## src/rtl/rom_burst.sv

```systemverilog
// Read-only word store streamed out in bursts: start address plus length, with a stall input.
// Define ROM_BURST_OUTREG_EN for a second output register stage, which gives a read latency of 2.
module rom_burst #(
    parameter int                DATA_W = 8,
    parameter int                ADDR_W = 9,
    parameter logic [DATA_W-1:0] FILL   = {DATA_W{1'b1}}
) (
    input  logic              CLK,
    input  logic              RST,
    input  logic              Inicio,
    input  logic [ADDR_W-1:0] Endereco,
    input  logic [ADDR_W:0]   Tamanho,
    input  logic              Pausa,
    output logic [DATA_W-1:0] Dados,
    output logic              Valido,
    output logic              Fim,
    output logic              Ocupado
);

    typedef enum logic [1:0] {IDLE, LER, FIM} state_t;

    state_t              r_state;
    state_t              w_next;
    logic [ADDR_W-1:0]   r_addr;
    logic [ADDR_W:0]     r_count;
    logic [DATA_W-1:0]   r_dados;
    logic                r_valido;
    logic                w_read;
    logic                w_accept;
    logic                w_drain;
    logic                w_fim;
    logic                w_ocupado;

    function automatic logic [DATA_W-1:0] romWord(input logic [ADDR_W-1:0] a);
        logic [DATA_W-1:0] w_word;
        case (a)
            ADDR_W'(0): w_word = DATA_W'(8'd2);
            ADDR_W'(1): w_word = DATA_W'(8'd6);
            ADDR_W'(2): w_word = DATA_W'(8'd7);
            ADDR_W'(3): w_word = DATA_W'(8'd2);
            ADDR_W'(4): w_word = DATA_W'(8'd2);
            ADDR_W'(5): w_word = DATA_W'(8'd0);
            ADDR_W'(6): w_word = DATA_W'(8'd255);
            ADDR_W'(7): w_word = DATA_W'(8'd3);
            ADDR_W'(8): w_word = DATA_W'(8'd255);
            ADDR_W'(9): w_word = DATA_W'(8'd1);
            default:    w_word = FILL;
        endcase
        return w_word;
    endfunction

    always_ff @(posedge CLK) begin
        if (RST) begin
            r_state <= IDLE;
        end else begin
            r_state <= w_next;
        end
    end

    always_comb begin
        w_next = r_state;
        case (r_state)
            IDLE: begin
                if (w_accept) begin
                    w_next = (Tamanho == '0) ? FIM : LER;
                end
            end
            LER: begin
                if (!Pausa && r_count == (ADDR_W+1)'(1)) begin
                    w_next = FIM;
                end
            end
            FIM:     w_next = IDLE;
            default: w_next = IDLE;
        endcase
    end

    // w_drain keeps a new request out while the delayed Fim is still draining.
    always_comb begin
        w_read    = (r_state == LER) && !Pausa;
        w_fim     = (r_state == FIM);
        w_ocupado = (r_state != IDLE);
        w_accept  = (r_state == IDLE) && Inicio && !w_drain;
    end

    always_ff @(posedge CLK) begin
        if (RST) begin
            r_addr   <= '0;
            r_count  <= '0;
            r_dados  <= '0;
            r_valido <= 1'b0;
        end else begin
            r_valido <= w_read;
            if (w_read) begin
                r_dados <= romWord(r_addr);
                r_addr  <= r_addr + ADDR_W'(1);
                r_count <= r_count - (ADDR_W+1)'(1);
            end
            if (w_accept && Tamanho != '0) begin
                r_addr  <= Endereco;
                r_count <= Tamanho;
            end
        end
    end

`ifdef ROM_BURST_OUTREG_EN
    logic [DATA_W-1:0] r_dados2;
    logic              r_valido2;
    logic              r_fimD;

    // The second stage always advances, so a stall never holds back words already read.
    always_ff @(posedge CLK) begin
        if (RST) begin
            r_dados2  <= '0;
            r_valido2 <= 1'b0;
            r_fimD    <= 1'b0;
        end else begin
            if (r_valido) begin
                r_dados2 <= r_dados;
            end
            r_valido2 <= r_valido;
            r_fimD    <= w_fim;
        end
    end

    assign w_drain = r_fimD;
    assign Dados   = r_dados2;
    assign Valido  = r_valido2;
    assign Fim     = r_fimD;
    assign Ocupado = w_ocupado | r_fimD;
`else
    assign w_drain = 1'b0;
    assign Dados   = r_dados;
    assign Valido  = r_valido;
    assign Fim     = w_fim;
    assign Ocupado = w_ocupado;
`endif

endmodule
```

## config.mk

```make
export PLATFORM = ihp-sg13g2
export DESIGN_NAME = rom_burst
export DESIGN_NICKNAME = d
export VERILOG_FILES = /design/src/rtl/rom_burst.sv
export SDC_FILE = /design/constraint.sdc
export NUM_CORES = 1
export LEC_CHECK = 0
export ABC_AREA = 1
export ABC_CLOCK_PERIOD_IN_PS = 1800
export BUFFER_PORTS_ARGS = -buffer_cell sg13g2_buf_2
export CORE_ASPECT_RATIO = 0.7
export CORE_MARGIN = 20
export CORE_UTILIZATION = 40
export CTS_CLUSTER_DIAMETER = 60
export CTS_CLUSTER_SIZE = 4
export DETAILED_ROUTE_END_ITERATION = 16
export GPL_TIMING_DRIVEN = 0
export SYNTH_ARGS = -nofsm -noshare
export SYNTH_HDL_FRONTEND = slang
export SYNTH_SLANG_ARGS = --single-unit
```

## constraint.sdc

```tcl
create_clock -name CLK -period 1.8 [get_ports CLK]
set_clock_uncertainty 0.2 [all_clocks]
set_input_delay 0.18 -clock CLK [delete_from_list [all_inputs] [get_ports CLK]]
set_output_delay 0.18 -clock CLK [all_outputs]
set_load 0.02 [all_outputs]
```

# Word-level counts from Yosys, hierarchy flattened
# Memory sizes are Yosys's and may differ from the RTL's. A register that Yosys moved wholly into a read port is not among the register bits.
# Cells that the tools add are included.
# classes
reduce_logical	12
div	0
magnitude_cmp	0
n_bitwise	0
add_sub_neg	2
n_mux	11
n_eq_ne	5
multipliers	0
n_shift	0
# ops
cell	n
10-bit 2-to-1 mux	2
9-bit 2-to-1 mux	2
10-bit by 1-bit equality test with 1-bit output (second input constant)	1
10-bit logical NOT	1
10-bit nonzero test	1
10-bit by 1-bit subtractor with 10-bit output (second input constant)	1
9-bit by 1-bit adder with 9-bit output (second input constant)	1
4-bit 2-to-1 mux	2
8-bit 2-to-1 mux	1
2-bit 2-to-1 mux	3
5-bit logical NOT	1
1-bit logical AND	4
2-bit one-hot mux with 2 select lines	1
2-bit nonzero test	2
2-bit by 1-bit equality test with 1-bit output (second input constant)	1
2-bit equality test (second input constant)	1
2-bit logical NOT	1
2-bit by 1-bit != test with 1-bit output (second input constant)	1
2-bit != test (second input constant)	1
2-bit AND reduction	1
1-bit logical NOT	1
# word_totals
output_inout_bits	11
inputBits	23
n_memories	1
register_bits	30
ramBits	0
romBits	128
latchBits	0
# mem_list
memory	words	word_bits	read_ports	rd_clocked_by_memory_dff	write_ports	line	text
(no name shown)	16	8	1	1	0	36	case (a)

# Depth between registers and ports, before layout
# Gate-level depths: netlist of the first run.
# depth
ltp_word	6
mapped_depth	13
depth_no_buf	13

# Worst setup path after synthesis of the first run
# Ideal clock, no wire load.
# synth_timing
path_type	reg2reg
start	reg r_state[0]
end	reg with a tool-made name
n_path_buf	1
slack_ns	0.488
stages_incl_launch_ff	13
setup_time_ns	0.120
synth_period_minus_slack_ns	1.312
arrival_ns	0.992
cell_sequence	dfrbpq_1 > inv_2 > nand2_2 > nor2b_2 > nand2_2 > inv_1 > buf_4 > a21oi_2 > nand2_1 > nand2b_1 > o21ai_1 > nor2_1 > nor2_1
# synth_rtl
item	line	text
start: declaration	22	state_t r_state;
start signal: assignment	56	r_state <= w_next;

==> out/results.tsv, run 1 <==
metric	value	unit
status	complete, no violations	
remaining global-route overflow	0	
vias in the first global route	1803	
R2R setup slack	180	ps
most frequent cells after synthesis	30 x dfrbpq_1, 27 x nand2_1, 24 x a21oi_1	
area leader, netlist	dfrbpq_1	
vias per inst	5.26	
Most used DFF post-synth	dfrbpq_1	
hold_ws	41.5	ps
# IOs	34	
PwrDens	402	nW/um^2
Antenna Nets Post-Route	0	
count of final setup violators	0	
Crit. End Element	register	
DRC Markers	0	
P&R area growth vs syn	31.7	%
FF-to-FF path depth	12	
Initial Util	0.436	
tapcell count	0	
post-synth top area share	0.474	
max-cap violations	0	
actual slew at the worst max-slew pin	305	ps
CP startpoint	Inicio	
Inserted Clock Buffers	9	
synth warn	1	
count leader, synth	dfrbpq_1	
drt pass-1 iters	4	
Worst Path Required	1700	ps
ranking of synthesized cells by area	dfrbpq_1 47%, a21oi_1 7.0%, nand2_1 6.3%	
Die Width	145	microns
Metal4 routed WL	162	microns
WS Path Type	primary input to register	
Lkg Pwr	0.209	uW
number of library cell types mapped by synthesis	29	
CTS sink count	30	
CTS tree	built	
latest clock arrival within the worst-skew pair	220	ps
antenna violations before repair	0	
clock buffer depth	2	
Initial DRC Count	81	
WL/cell	21.3	microns
CTS H-tree depth	3	
Mapped Area	3100	sq um
WL Metal3	3220	microns
Worst Hold Class	primary input to register	
root buf cell	buf_4	
Metal2 wire length	3240	microns
Core Box Area	7120	sq um
routability cong.	0.503	
largest net degree at the start of global routing	9	
die span in y	114	microns
setup TNS	0	ps
Worst IR Drop VDD	0.00583	V
cells after synthesis	215	
total routing usage reported by global routing	0.0607	
crit path launch type	primary input	
crit share post-route	0.934	
max-fanout violation count	0	
Die Area	16500	sq um
Port Buffers	33	
Max-slew headroom	0.878	
CP Max Fanout	8	
total wire length	6660	microns
critical path arrival	1580	ps
Place WS	98.0	ps
Hold Fails Final Rpt	0	
vias post-DR	1640	
Tmin final	1680	ps
RSZ-0062 raised after global routing	false	
max-slew violations	0	
Synth Area per Inst	14.4	sq um
Clock transition at path regs	40	ps
#FFs+latches synth	30	
# diodes	0	
Worst R2R Start	r_state[0]$_SDFFE_PP0P_	
sequential share of the synthesized area	0.474	
Final #Nets	335	
Detailed Place HPWL	5090	microns
std cell rows	18	
setup ws final	118	ps
Achievable Freq	595	MHz
first-pass GRT wire length	10800	microns
ratio of cells with drive above 1 in the final layout	0.192	
[worst min-delay path by stage]
stage                                  from                       to  slack [ps]  cells after the start
global route                     Tamanho[7]  r_count[7]$_SDFFE_PP0P_          20                      4
finish                           Tamanho[7]  r_count[7]$_SDFFE_PP0P_          40                      4
CTS                              Tamanho[7]  r_count[7]$_SDFFE_PP0P_          30                      4
floorplan                               RST  r_count[0]$_SDFFE_PP0P_          30                      1
detailed placement  r_state[1]$_SDFFE_PP0P_  r_state[1]$_SDFFE_PP0P_         100                      1
global placement    r_state[1]$_SDFFE_PP0P_  r_state[1]$_SDFFE_PP0P_          90                      1
[layout make-up]
type,instances,area (sq um)
Multi-Input combinational cell,152,1400
Inverter,21,118
Tie cell,30,218
Clock buffer,9,131
Timing Repair Buffer,57,630
Fill cell,414,3040
Buffer,11,103
Sequential cell,30,1470
Clock inverter,2,10.9
[what timing repair did]
action / CTS / global route
gates resized for setup: 0 / 1
hold buffers: 17 / 0
hold endpoints to repair: 17 / 0
setup buffers: 0 / 0
endpoints found under the setup margin: 0 / 3
[routing by layer]
metal	global-route usage	part of all wire	up-vias
Metal5	0	0.0048	-
Metal4	0.00234	0.024	2
Metal3	0.101	0.48	33
Metal2	0.146	0.49	708
Metal1	-	-	897
[cells by family (layout without fill, tap and decap cells)]
group | Yosys count | in the layout | synth area share
and+or+nand+nor | 91 | 91 | 0.251
other | 1 | 30 | 0.00234
AOI/OAI and AO/OA | 53 | 53 | 0.164
buffers and inverters | 32 | 100 | 0.0714
DFF | 30 | 30 | 0.474
xor gates and xnor gates | 8 | 8 | 0.0375
[where the power goes]
part | internal [uW] | switching, uW
clock | 186 | 164
combinational | 122 | 159
sequential | 983 | 28.0
total | 1290 | 351
[metrics by stage]
stage | area (sq um) | power [uW] | std cells | util
global placement | 3610 | 1260 | 277 | 0.507
global route | 4080 | 1720 | 312 | 0.573
floorplan | 3310 | 1190 | 244 | -
CTS | 4080 | 1650 | 312 | 0.573
detailed placement | 3660 | 1270 | 284 | 0.514
finish | 4080 | 1640 | 312 | 0.573
[worst max-delay path: stages]
cell           delay (ps)
dlygate4sd3_1         360
buf_2                  80
nor2b_2                90
nand2_2                60
buf_8                  80
buf_1                 160
nand3b_1              140
nor2b_1               110
nor2b_2                80
nand3_1               110
nor2b_1               100
nor2_1                 50
[placed cells by master (no fill, tap or decap)]
master	synthesis	layout
tiehi	1	30
nor4_1	2	2
nor2b_2	3	3
nand2_1	27	27
buf_1	9	15
nand2_2	3	3
nor2b_1	4	4
dfrbpq_1	30	30
xor2_1	2	2
inv_1	19	21
xnor2_1	6	6
buf_4	1	10
nand3_1	14	14
dlygate4sd3_1	0	17
o21ai_1	19	19
inv_2	2	2
nand3b_1	1	1
nand2b_1	3	3
nand2b_2	1	1
buf_2	0	34
a22oi_1	7	7
a21o_1	1	1
a21oi_1	24	24
nor3_1	4	4
a221oi_1	1	1
a21oi_2	1	1
nor2_1	23	23
buf_8	1	1
and2_1	1	1
nor3_2	1	1
nor2_2	4	4
Power figures use the tool's default switching activity.
==> run 2: changes to the inputs <==
--- a/config.mk
+++ b/config.mk
@@ -8,13 +8,16 @@
 export ABC_AREA = 1
 export ABC_CLOCK_PERIOD_IN_PS = 1800
 export BUFFER_PORTS_ARGS = -buffer_cell sg13g2_buf_2
+export CELL_PAD_IN_SITES_DETAIL_PLACEMENT = 0
+export CELL_PAD_IN_SITES_GLOBAL_PLACEMENT = 2
 export CORE_ASPECT_RATIO = 0.7
 export CORE_MARGIN = 20
-export CORE_UTILIZATION = 40
+export CORE_UTILIZATION = 35
 export CTS_CLUSTER_DIAMETER = 60
 export CTS_CLUSTER_SIZE = 4
 export DETAILED_ROUTE_END_ITERATION = 16
 export GPL_TIMING_DRIVEN = 0
+export PLACE_DENSITY_LB_ADDON = 0.1
 export SYNTH_ARGS = -nofsm -noshare
 export SYNTH_HDL_FRONTEND = slang
 export SYNTH_SLANG_ARGS = --single-unit
==> out/results.tsv, run 2 (synthesis results as in run 1) <==
metric	value	unit	change
max-slew violations	0		unchanged
commonest cells after routing, fill and taps aside	35 x buf_2, 30 x dfrbpq_1, 30 x tiehi		
cell area after layout	4050	sq um	-0.76%
Port Buffers	33		unchanged
Worst Path Required	1710	ps	about the same
RSZ-0062 raised after global routing	false		
Final #Nets	333		-0.60%
Inserted Clock Buffers	9		unchanged
PwrDens	405	nW/um^2	+0.83%
Die Area	18100	sq um	+9.7%
Crit. End Element	register		
largest net degree at the start of global routing	9		unchanged
Seq. cell area	1470	sq um	unchanged
crit share post-route	0.922		-0.0123
Metal4 routed WL	14	microns	-91%
Antenna Nets Post-Route	0		unchanged
# IOs	34		unchanged
post-CTS setup buffer count	0		unchanged
CP max stage delay	340	ps	-20 ps
crit path launch type	primary input		
die span in y	119	microns	+4.5%
Die Width	153	microns	+5.0%
WL Metal3	3320	microns	+2.9%
Initial DRC Count	48		-41%
Multi-input gate area	1400	sq um	unchanged
Clock Power Share	0.217		+0.004
CTS tree	built		
Post-Route Utilization	0.477		-0.0963
DRC Markers	0		unchanged
placed instance area	3660	sq um	unchanged
max-cap violations	0		unchanged
Achievable Freq	602	MHz	+1.3%
Clock transition at path regs	40	ps	about the same
combinational share of power	0.169		-0.002
total routing usage reported by global routing	0.0541		-0.00663
Lkg Pwr	0.291	uW	+40%
total wire length	6700	microns	+0.51%
min-delay src	Endereco[3]		
vias post-DR	1567		-4.5%
Worst IR Drop VDD	0.00381	V	-35%
clock buffer depth	2		unchanged
Worst R2R Start	r_state[0]$_SDFFE_PP0P_		
count of final setup violators	0		unchanged
WL/cell	21.6	microns	+1.2%
actual slew at the worst max-slew pin	314	ps	+8.93 ps
Detailed Place HPWL	5210	microns	+2.4%
vias in the first global route	1720		-4.6%
Top delay family on crit path	buffers and inverters		
crit path max-delay cell type	dlygate4sd3_1		
ratio of cells with drive above 1 in the final layout	0.197		+0.00447
WS Path Type	primary input to register		
most common cell after layout, fill and taps aside	buf_2		
CP Max Fanout	8		unchanged
Initial Util	0.365		-0.0704
P&R area growth vs syn	30.7	%	
Worst Hold Class	primary input to register		
root buf cell	buf_4		
std cell rows	20		+2
Reg power frac	0.614		-0.002
Sw Pwr	354	uW	+0.86%
Hold Fails Final Rpt	0		unchanged
CTS H-tree depth	3		unchanged
CP cell instances	dlygate4sd3_1 > buf_2 > nor2b_2 > nand2_2 > inv_1 > buf_4 > buf_2 > a21oi_2 > nand2_1 > nand2b_1 > o21ai_1 > nor2_1 > nor2_1		
Switching Share	0.215		+0.00169
critical path arrival	1570	ps	about the same
CP startpoint	Inicio		
filler cell count	549		+33%
vias per inst	5.05		-3.8%
# diodes	0		unchanged
routability cong.	0.491		-2.2%
setup TNS	0	ps	unchanged
Internal Power	1290	uW	-0.15%
Metal2 wire length	3360	microns	+3.7%
Tmin final	1660	ps	-22.1 ps
max-fanout violation count	0		unchanged
Crit path buffers/inverters	5		+1
Power, Total	1640	uW	about the same
antenna violations before repair	0		unchanged
status	complete, no violations		
first-pass GRT wire length	10700	microns	-1.1%
tapcell count	0		unchanged
latest clock arrival within the worst-skew pair	230	ps	about the same
Max-slew headroom	0.875		-0.00356
Core Box Area	8490	sq um	+19%
remaining global-route overflow	0		unchanged
CTS sink count	30		unchanged
drt pass-1 iters	4		unchanged
run 2: cell count changes in the layout (fill, tap and decap cells not counted):
cell / delta
buf_1: -1
buf_2: +1
dlygate4sd3_1: -2
run 2: final cells by class:
class | count | share of cell area
clock inverter | 2 | 0.00269
clock buffer | 9 | 0.0322
multi-input combinational | 152 | 0.346
inverter | 21 | 0.0291
tie | 30 | 0.0537
buffer | 11 | 0.0255
timing repair buffer | 55 | 0.148
sequential | 30 | 0.363
run 2: tightest hold or removal path: cells and delay by family:
kind            cells  cell delay (ps)
compound gates      2              150
buf+inv             1               60
run 2: repair_timing:
item / CTS / global route
hold buffers: 15 / 0
gates resized for setup: 0 / 2
endpoints found under the hold margin: 15 / 0
setup endpoints to repair: 0 / 3
run 2: through the flow:
step	hold WS (ps)	setup slack, ps	instances
2_1_floorplan	32.7	488	244
6_report	9.04	140	310
3_3_place_gp	100	224	277
4_1_cts	0.681	62.8	310
3_5_place_dp	96.4	36.0	284
5_1_grt	4.75	32.3	310
run 2: power by group through the flow:
| stage | Sequential, uW | Clock [uW] | Combinational [uW] |
|---|---|---|---|
| 6_report | 1010 | 356 | 277 |
| 5_1_grt | 1010 | 394 | 311 |
| 4_1_cts | 1010 | 366 | 279 |
| 3_5_place_dp | 1020 | 0 | 258 |
| 3_3_place_gp | 1020 | 0 | 253 |
| 2_1_floorplan | 1020 | 0 | 172 |
run 2: path summary, 6_finish.rpt:
| check | to | slack, ps | cells after the start |
|---|---|---|---|
| min | r_addr[3]$_SDFFE_PP0P_ | 9 | 3 |
| min reg2reg | r_state[1]$_SDFFE_PP0P_ | 110 | 1 |
| max | register | 140 | 13 |
| max reg2reg | register | 240 | 13 |
run 2: per-layer routing:
layer	share of wire	vias up	track usage
Metal1	-	890	-
Metal2	0.50	673	0.124
Metal3	0.50	4	0.0957
Metal4	0.0021	0	0
Metal5	0	-	0
